--- src/rtl/reg_wb_ctrl_if.sv ---
// Bus bundle for the register-writeback controller: issue claim, hazard check,
// two writeback requesters, register-file write port and status.
interface reg_wb_ctrl_if;
    logic        iss_valid;
    logic [3:0]  iss_dest;
    logic        iss_ready;

    logic [3:0]  chk_a;
    logic [3:0]  chk_b;
    logic [3:0]  chk_m;
    logic [3:0]  chk_p;
    logic        hazard;

    logic        alu_valid;
    logic [3:0]  alu_addr;
    logic [31:0] alu_data;
    logic        alu_ready;

    logic        mem_valid;
    logic [3:0]  mem_addr;
    logic [31:0] mem_data;
    logic        mem_ready;

    logic        wr_en;
    logic [3:0]  wr_addr;
    logic [31:0] wr_data;

    logic [15:0] busy;
    logic [4:0]  pend_cnt;
    logic        wb_err;

    modport master (
        output iss_valid, iss_dest, chk_a, chk_b, chk_m, chk_p,
        output alu_valid, alu_addr, alu_data, mem_valid, mem_addr, mem_data,
        input  iss_ready, hazard, alu_ready, mem_ready,
        input  wr_en, wr_addr, wr_data, busy, pend_cnt, wb_err
    );

    modport slave (
        input  iss_valid, iss_dest, chk_a, chk_b, chk_m, chk_p,
        input  alu_valid, alu_addr, alu_data, mem_valid, mem_addr, mem_data,
        output iss_ready, hazard, alu_ready, mem_ready,
        output wr_en, wr_addr, wr_data, busy, pend_cnt, wb_err
    );
endinterface

--- src/rtl/reg_wb_ctrl.sv ---
// Scoreboard of pending register writes plus a round-robin arbiter that
// funnels ALU/MEM writebacks into a single registered register-file write port.
module reg_wb_ctrl (
    input  logic          clk,
    input  logic          rst_n,
    reg_wb_ctrl_if.slave  bus
);

    typedef enum logic {
        PRIO_ALU = 1'b0,
        PRIO_MEM = 1'b1
    } prio_e;

    prio_e       prio_q, prio_d;
    logic [15:0] busy_q, busy_d;
    logic [4:0]  cnt_q, cnt_d;
    logic        err_q, err_d;
    logic        wr_en_q, wr_en_d;
    logic [3:0]  wr_addr_q, wr_addr_d;
    logic [31:0] wr_data_q, wr_data_d;

    logic        claim_ok;
    logic        claim_acc;
    logic        alu_gnt;
    logic        mem_gnt;
    logic        wb_acc;
    logic [3:0]  wb_addr;
    logic [31:0] wb_data;

    always_comb begin
        claim_ok  = (bus.iss_dest == 4'd0) || !busy_q[bus.iss_dest];
        claim_acc = bus.iss_valid && claim_ok;
    end

    // A lone requester always wins; the pointer only matters on contention.
    always_comb begin
        alu_gnt = bus.alu_valid && (!bus.mem_valid || (prio_q == PRIO_ALU));
        mem_gnt = bus.mem_valid && (!bus.alu_valid || (prio_q == PRIO_MEM));
        wb_acc  = alu_gnt || mem_gnt;
        wb_addr = alu_gnt ? bus.alu_addr : bus.mem_addr;
        wb_data = alu_gnt ? bus.alu_data : bus.mem_data;
    end

    always_comb begin
        prio_d    = prio_q;
        busy_d    = busy_q;
        cnt_d     = '0;
        err_d     = err_q;
        wr_en_d   = 1'b0;
        wr_addr_d = wr_addr_q;
        wr_data_d = wr_data_q;

        if (alu_gnt) begin
            prio_d = PRIO_MEM;
        end else if (mem_gnt) begin
            prio_d = PRIO_ALU;
        end

        if (wb_acc) begin
            wr_en_d   = (wb_addr != 4'd0);
            wr_addr_d = wb_addr;
            wr_data_d = wb_data;
            if ((wb_addr != 4'd0) && !busy_q[wb_addr]) begin
                err_d = 1'b1;
            end
        end

        // Clear lags the write by a cycle so hazard covers the write cycle itself.
        if (wr_en_q) begin
            busy_d[wr_addr_q] = 1'b0;
        end
        if (claim_acc && (bus.iss_dest != 4'd0)) begin
            busy_d[bus.iss_dest] = 1'b1;
        end
        busy_d[0] = 1'b0;

        for (int unsigned i = 0; i < 16; i++) begin
            cnt_d = cnt_d + {4'b0000, busy_d[i]};
        end
    end

    always_ff @(posedge clk or negedge rst_n) begin
        if (!rst_n) begin
            prio_q    <= PRIO_ALU;
            busy_q    <= '0;
            cnt_q     <= '0;
            err_q     <= 1'b0;
            wr_en_q   <= 1'b0;
            wr_addr_q <= '0;
            wr_data_q <= '0;
        end else begin
            prio_q    <= prio_d;
            busy_q    <= busy_d;
            cnt_q     <= cnt_d;
            err_q     <= err_d;
            wr_en_q   <= wr_en_d;
            wr_addr_q <= wr_addr_d;
            wr_data_q <= wr_data_d;
        end
    end

    always_comb begin
        bus.iss_ready = claim_ok;
        bus.hazard    = busy_q[bus.chk_a] || busy_q[bus.chk_b] ||
                        busy_q[bus.chk_m] || busy_q[bus.chk_p];
        bus.alu_ready = alu_gnt;
        bus.mem_ready = mem_gnt;
        bus.wr_en     = wr_en_q;
        bus.wr_addr   = wr_addr_q;
        bus.wr_data   = wr_data_q;
        bus.busy      = busy_q;
        bus.pend_cnt  = cnt_q;
        bus.wb_err    = err_q;
    end

    a_one_grant: assert property (@(posedge clk) disable iff (!rst_n) !(alu_gnt && mem_gnt));
    a_r0_free:   assert property (@(posedge clk) disable iff (!rst_n) !busy_q[0]);

endmodule

--- src/flat_wrapper.sv ---
// flat-port wrapper written by rule: the top's interface ports become plain ports
module reg_wb_ctrl_flat 
  (clk, rst_n, bus_iss_valid, bus_iss_dest, bus_chk_a, bus_chk_b, bus_chk_m, bus_chk_p, bus_alu_valid, bus_alu_addr, bus_alu_data, bus_mem_valid, bus_mem_addr, bus_mem_data, bus_iss_ready, bus_hazard, bus_alu_ready, bus_mem_ready, bus_wr_en, bus_wr_addr, bus_wr_data, bus_busy, bus_pend_cnt, bus_wb_err);
  reg_wb_ctrl_if bus_i ();
  input  logic clk;
  input  logic rst_n;
  input wire logic [$bits(bus_i.iss_valid)-1:0] bus_iss_valid;
  input wire logic [$bits(bus_i.iss_dest)-1:0] bus_iss_dest;
  input wire logic [$bits(bus_i.chk_a)-1:0] bus_chk_a;
  input wire logic [$bits(bus_i.chk_b)-1:0] bus_chk_b;
  input wire logic [$bits(bus_i.chk_m)-1:0] bus_chk_m;
  input wire logic [$bits(bus_i.chk_p)-1:0] bus_chk_p;
  input wire logic [$bits(bus_i.alu_valid)-1:0] bus_alu_valid;
  input wire logic [$bits(bus_i.alu_addr)-1:0] bus_alu_addr;
  input wire logic [$bits(bus_i.alu_data)-1:0] bus_alu_data;
  input wire logic [$bits(bus_i.mem_valid)-1:0] bus_mem_valid;
  input wire logic [$bits(bus_i.mem_addr)-1:0] bus_mem_addr;
  input wire logic [$bits(bus_i.mem_data)-1:0] bus_mem_data;
  output wire logic [$bits(bus_i.iss_ready)-1:0] bus_iss_ready;
  output wire logic [$bits(bus_i.hazard)-1:0] bus_hazard;
  output wire logic [$bits(bus_i.alu_ready)-1:0] bus_alu_ready;
  output wire logic [$bits(bus_i.mem_ready)-1:0] bus_mem_ready;
  output wire logic [$bits(bus_i.wr_en)-1:0] bus_wr_en;
  output wire logic [$bits(bus_i.wr_addr)-1:0] bus_wr_addr;
  output wire logic [$bits(bus_i.wr_data)-1:0] bus_wr_data;
  output wire logic [$bits(bus_i.busy)-1:0] bus_busy;
  output wire logic [$bits(bus_i.pend_cnt)-1:0] bus_pend_cnt;
  output wire logic [$bits(bus_i.wb_err)-1:0] bus_wb_err;
  assign bus_i.iss_valid = bus_iss_valid;
  assign bus_i.iss_dest = bus_iss_dest;
  assign bus_i.chk_a = bus_chk_a;
  assign bus_i.chk_b = bus_chk_b;
  assign bus_i.chk_m = bus_chk_m;
  assign bus_i.chk_p = bus_chk_p;
  assign bus_i.alu_valid = bus_alu_valid;
  assign bus_i.alu_addr = bus_alu_addr;
  assign bus_i.alu_data = bus_alu_data;
  assign bus_i.mem_valid = bus_mem_valid;
  assign bus_i.mem_addr = bus_mem_addr;
  assign bus_i.mem_data = bus_mem_data;
  assign bus_iss_ready = bus_i.iss_ready;
  assign bus_hazard = bus_i.hazard;
  assign bus_alu_ready = bus_i.alu_ready;
  assign bus_mem_ready = bus_i.mem_ready;
  assign bus_wr_en = bus_i.wr_en;
  assign bus_wr_addr = bus_i.wr_addr;
  assign bus_wr_data = bus_i.wr_data;
  assign bus_busy = bus_i.busy;
  assign bus_pend_cnt = bus_i.pend_cnt;
  assign bus_wb_err = bus_i.wb_err;
  reg_wb_ctrl u_core (.clk(clk), .rst_n(rst_n), .bus(bus_i));
endmodule
--- config.mk ---
export PLATFORM = ihp-sg13g2
export DESIGN_NAME = reg_wb_ctrl_flat
export DESIGN_NICKNAME = d
export VERILOG_FILES = /design/src/rtl/reg_wb_ctrl_if.sv /design/src/rtl/reg_wb_ctrl.sv /design/src/flat_wrapper.sv
export SDC_FILE = /design/constraint.sdc
export NUM_CORES = 1
export LEC_CHECK = 0
export ABC_AREA = 1
export BUFFER_PORTS_ARGS = -buffer_cell sg13g2_buf_4
export CORE_MARGIN = 24
export CORE_UTILIZATION = 25
export CTS_CLUSTER_DIAMETER = 120
export DETAILED_ROUTE_END_ITERATION = 12
export HOLD_SLACK_MARGIN = 0.1
export MAX_ROUTING_LAYER = Metal4
export PLACE_DENSITY_LB_ADDON = 0.2
export SLEW_MARGIN = 20
export SYNTH_ARGS = -nofsm -noshare
export SYNTH_HDL_FRONTEND = slang
export SYNTH_SLANG_ARGS = --single-unit
--- constraint.sdc ---
create_clock -name clk -period 5 [get_ports clk]
set_input_delay 1 -clock clk [delete_from_list [all_inputs] [get_ports clk]]
set_output_delay 1 -clock clk [all_outputs]
set_load 0.01 [all_outputs]
# --- After elaboration in Yosys (flattened, before gate mapping) ---
# Index checks and enable logic that the tools add are counted.
word_totals:
  regBits: 59
  latch_bits: 0
  ramBits: 0
  rom_bits: 0
  inputBits: 97
  memories: 0
op_classes:
  addsub: 14
  mul: 0
  div: 0
  magnitude_cmp: 9
  n_eq_ne: 0
  n_shift: 0
  mux: 23
  bitwise: 4
  n_reduce_logical: 23
ops:
  columns: ["cell", "count"]
  rows:
  - ["$add A5 B1 Y5", 13]
  - ["$lt A4 B5 Y1 const B", 7]
  - ["$mux W16", 2]
  - ["$mux W32", 1]
  - ["$bmux W1 S4", 6]
  - ["$and A16 B16 Y16", 1]
  - ["$not A16 Y16", 1]
  - ["$or A16 B16 Y16", 1]
  - ["$mux W1", 11]
  - ["$demux W1 S4", 2]
  - ["$ge A4 B1 Y1 const B", 2]
  - ["$reduce_bool A4 Y1", 2]
  - ["$logic_and A1 B1 Y1", 7]
  - ["$logic_or A1 B1 Y1", 7]
  - ["$logic_not A1 Y1", 4]
  - ["$logic_not A4 Y1", 1]
  - ["$mux W4", 1]
  - ["$add A1 B1 Y2", 1]
  - ["$reduce_and A2 Y1", 1]
  - ["$reduce_bool A2 Y1", 1]
  - ["$not A1 Y1", 1]

# --- Logic depth before layout (Yosys ltp) ---
logic_depth:
  word_depth: 23
  depth_mapped: 32
  mapped_depth_nobuf: 30

# --- Least setup slack after synthesis ---
# Ideal clock, no wire load.
synth_path:
  path_type: "input to register"
  from: "input port bus_iss_dest[1]"
  to: "register u_core.cnt_q[3], in the netlist u_core.bus.pend_cnt[3]"
  arrival_ps: 2816
  setup_slack_ps: 2067
  cell_stages: 27
  path_buffers: 2
  path_cell_list: "buf_16 -> inv_8 -> nor2_2 -> nand2_2 -> nand2_2 -> nor2_2 -> nor2_2 -> nor2_2 -> nand3_1 -> buf_4 -> nor2_2 -> nand2_2 -> nand2_2 -> nand3_1 -> nand2_1 -> nand2_2 -> nand3_1 -> nand3_1 -> nand3_1 -> nand3_1 -> nand2_2 -> nand2_2 -> nand3_1 -> nand3_1 -> o21ai_1 -> nand2_1 -> nand2_1"
synth_via:
  word_cells_on_any_way: 29
  cone_classes: "add/sub: 14; order compare: 2; mux: 5; bitwise: 1; reduce/logical: 7"
synth_rtl:
  columns: ["item", "line", "rtl"]
  rows:
  - ["from (decl)", "flat_wrapper.sv:8", "input wire logic [$bits(bus_i.iss_dest)-1:0] bus_iss_dest;"]
  - ["branches (longest 6 deep; another with $lt A4 B5 Y1)", null, null]
  - ["$mux W16 *", "reg_wb_ctrl.sv:72", "if (claim_acc && (bus.iss_dest != 4'd0)) begin"]
  - ["named net u_core.busy_d[3]", "reg_wb_ctrl.sv:15", "logic [15:0] busy_q, busy_d;"]
  - ["$add A5 B1 Y5 * (13 in a row)", "reg_wb_ctrl.sv:78", "cnt_d = cnt_d + {4'b0000, busy_d[i]};"]
  - ["named net u_core.cnt_d[3]", "reg_wb_ctrl.sv:16", "logic [4:0] cnt_q, cnt_d;"]
  - ["to (signal assigned)", "reg_wb_ctrl.sv:94", "cnt_q <= cnt_d;"]
  - ["to (decl)", "reg_wb_ctrl.sv:16", null]
# Mark *: on every way through the listed nets, which the timed path passes. The select of a mux whose other input is x is not followed.
# A chain may end at the register's enable or synchronous reset.

# --- Final worst setup path ---
layout_path:
  from: "input port bus_iss_dest[1]"
  to: "register u_core.cnt_q[2], in the netlist u_core.bus.pend_cnt[2]"
layout_via:
  elab_chain_len: 21
  word_cells_on_any_way: 29
  cone_classes: "add/sub: 14; order compare: 2; mux: 5; bitwise: 1; reduce/logical: 7"
layout_lines:
  columns: ["item", "line"]
  rows:
  - ["branches (longest 6 deep; another with $lt A4 B5 Y1)", null]
  - ["$mux W16 *", "reg_wb_ctrl.sv:72"]
  - ["$add A1 B1 Y2", "reg_wb_ctrl.sv:78"]
  - ["$add A5 B1 Y5 (12 in a row)", "reg_wb_ctrl.sv:78"]
  - ["$add A5 B1 Y5 *", "reg_wb_ctrl.sv:78"]
  - ["named net u_core.cnt_d[2]", "reg_wb_ctrl.sv:16"]
# Marks and branches as above.

==> impl_metrics.py <==
metrics = {
    "status": {
        "status": "complete, but fails checks",
        "failed_checks": "max-fanout violations",
    },
    "timing": {
        "rsz0062_at_grt": "false",
        "fin_tns_setup_ns": 0,
        "drv_slew": 0,
        "layout_min_cycle_time_ns": 3.416,
        "fmax_mhz": 292.7,
        "final-setup-viol-count": 0,
        "clock_skew_ns": 0.005861,
        "min_period_over_period": 0.6832,
        "final-hold-violation-count": 0,
        "drv_fanout": 1,
        "fin_ws_ns": 1.584,
        "tightest_slew_ns": 0.3498,
        "max_slew_margin": 0.8605,
    },
    "floorplan": {
        "start_util": 0.2578,
        "dieHeight_um": 223.3,
        "die_x_um": 223.3,
        "coreArea_mm2": 0.02980,
        "tapCellCount": 0,
        "dieArea_mm2": 0.04987,
        "num_rows": 45,
        "top_level_ports": 160,
    },
    "placement": {
        "dpl_worst_slack_ns": 1.311,
        "gp_congestion": 0.6988,
        "io_buffers": 157,
        "hpwl_um": 19880,
    },
    "finish": {
        "diodes": 0,
        "fillers": 1994,
        "drive_gt1_frac": 0.2779,
        "multi_input_area_mm2": 0.004110,
        "register_area_mm2": 0.002841,
        "synthToLayoutAreaGrowth_pct": 39.08,
        "nNetsFinal": 899,
    },
    "grt": {
        "antenna_found_initial": 0,
        "grt_usage": 0.08713,
        "grt_pass1_wl_um": 35200,
        "overflow": 0,
        "grt_max_degree": 17,
        "grt_pass1_vias": 4853,
    },
    "power_and_ir_drop": {
        "leakagePower_nw": 1262,
        "ir_worst_vdd_v": 0.007714,
        "p_per_area_mw_per_mm2": 235.8,
        "power.total_mw": 2.520,
    },
    "synthesis": {
        "synthTopCellsByCount": "nand2_1, o21ai_1, a21oi_1",
        "syn_avg_cell_area_um2": 12.35,
        "ys.flop_type": "dfrbpq_1",
        "synth_top_cell_by_area": "dfrbpq_1",
        "yosys_register_bits": 58,
        "yosysMostFrequentCell": "nand2_1",
        "synth.cell_area_mm2": 0.007684,
        "ys_top_cells_by_area": "dfrbpq_1, nand2_1, o21ai_1",
        "syn_inst": 622,
        "synth_top_area_frac": 0.3698,
        "yosys_warnings": 1,
        "ys_seq_area_frac": 0.3698,
        "synth_cell_types": 30,
    },
    "hold_path": {
        "holdCritPathClass": "flop to flop",
        "min_path_cells": 1,
        "worstHoldStart": "u_core.bus.wb_err",
    },
    "critical_path": {
        "max_stage_delay_ns": 0.25,
        "start_kind": "input pin",
        "cp_num_cells": 26,
        "required_ns": 5.17,
        "rrSetupSlack_ns": 2.35,
        "crit_arrival_ns": 3.59,
        "cp_top_family": "simple AND/OR/NAND/NOR gates",
        "crit_top_cell": "nand3_1",
        "worstSetupEndpointType": "flop",
        "r2r_cells": 23,
        "critical_path_class": "input pin to flop",
        "crit_path_start": "bus_iss_dest[1]",
        "r2r-start": "u_core.bus.busy[11]",
        "cp_num_buf_inv": 3,
        "cp_slowest_cell": "nand3_1",
        "crit_path_max_fanout": 8,
    },
    "detailed_routing": {
        "vias": 4680,
        "drtIter0Drc": 221,
        "wl_um": 23920,
        "antenna_left": 0,
        "vias_per_cell": 5.806,
        "drt-pass1-iter-count": 4,
        "wl_per_cell_um": 29.67,
        "drc": 0,
    },
    "clocking": {
        "cts_resized": 0,
        "postCtsSetupRepairBufs": 0,
        "clk_pin_slew_worst_paths_ns": 0.03,
        "clock-root-buffer": "buf_8",
        "cts_tree": "done",
        "clk_latency_ns": 0.29,
        "clock_path_buffers": 2,
        "clkSinkCount": 58,
        "cts_hold_buf": 0,
        "numCtsBuffers": 17,
        "cts_max_level": 4,
    },
    "run": {
        "max-cap-violations": 0,
    },
}
[layout by cell type, fill, tap and decap left out, drive strengths merged]
cell type,Yosys,routed
dfrbpq,58,58
nand4,6,6
nand3,54,54
nand2b,9,9
a22oi,6,6
and2,5,5
o21ai,76,76
nor3,7,7
nand3b,2,2
buf,30,207
a21o,2,2
inv,71,77
a221oi,4,4
xnor2,6,6
tielo,1,2
nand2,125,125
nor2b,8,8
nor2,72,72
a21oi,77,77
xor2,3,3
[stage by stage]
stage,hold WS [ns],std cells,cell area [um^2],util
floorplan,0.2891,623,7691,-
global placement,0.2795,783,9905,0.3324
detailed placement,0.2851,783,9905,0.3324
CTS,0.2856,806,10690,0.3586
global route,0.3020,806,10690,0.3586
finish,0.2852,806,10690,0.3586
[registers in the layout, summed over array words and instances (netlist names)]
name	cells
u_core.bus.wr_data	32
u_core.bus.wb_err	1
u_core.bus.pend_cnt	4
u_core.bus.busy	15
u_core.prio_q	1
u_core.bus.wr_en	1
u_core.bus.wr_addr	4
[final timing paths]
path | endpoint
min in group asynchronous | u_core.bus.pend_cnt[2]
max | u_core.bus.pend_cnt[2]
min | u_core.bus.wb_err
max in group asynchronous | u_core.bus.wr_data[27]
max reg2reg | u_core.bus.pend_cnt[2]
min reg2reg | u_core.bus.wb_err
[worst register-to-register path: stages (launching register included)]
cell	delay, ns
dfrbpq_1	0.30
nand3_1	0.12
nand2_2	0.08
nor2_2	0.07
nor2_2	0.04
nor2_2	0.08
nand3_1	0.24
nor2_2	0.18
a22oi_1	0.14
nand2b_1	0.09
nand2_1	0.07
nand2_1	0.04
nand2_1	0.08
inv_1	0.07
nand3_1	0.14
nand3_1	0.08
nand3_1	0.15
nand2_2	0.07
nand2_2	0.06
nand3_1	0.06
nand3_1	0.12
o21ai_1	0.16
nand2_1	0.07
nand2_1	0.04
[metal layers]
layer	GRT usage	vias up	wire length [um]
Metal2	0.1512	2154	12460
Metal1	-	2453	-
Metal5	-	-	0
Metal3	0.1036	73	11000
Metal4	0.002066	0	462
[report_power, final]
group	switching, mW	total [mW]	internal [mW]
registers	0.109	0.889	0.780
logic	0.549	0.964	0.416
clock network	0.184	0.666	0.481
[cell type report]
cell class,count,share of cell area
Multi-Input combinational cell,462,0.3846
Tie cell,2,0.001358
Clock inverter,6,0.003056
Clock buffer,17,0.07012
Inverter,71,0.03939
Timing Repair Buffer,190,0.2357
Sequential cell,58,0.2659
[kinds of logic (layout without fill, tap and decap cells)]
group	Yosys count	in the layout	synth area share
flip-flops	58	58	0.3698
XOR/XNOR	9	9	0.01700
AND/OR/NAND/NOR	288	288	0.3157
other	1	2	0.0009445
buffers and inverters	101	284	0.09445
AO/OA/AOI/OAI	165	165	0.2021
(Power assumes the default switching activity.)
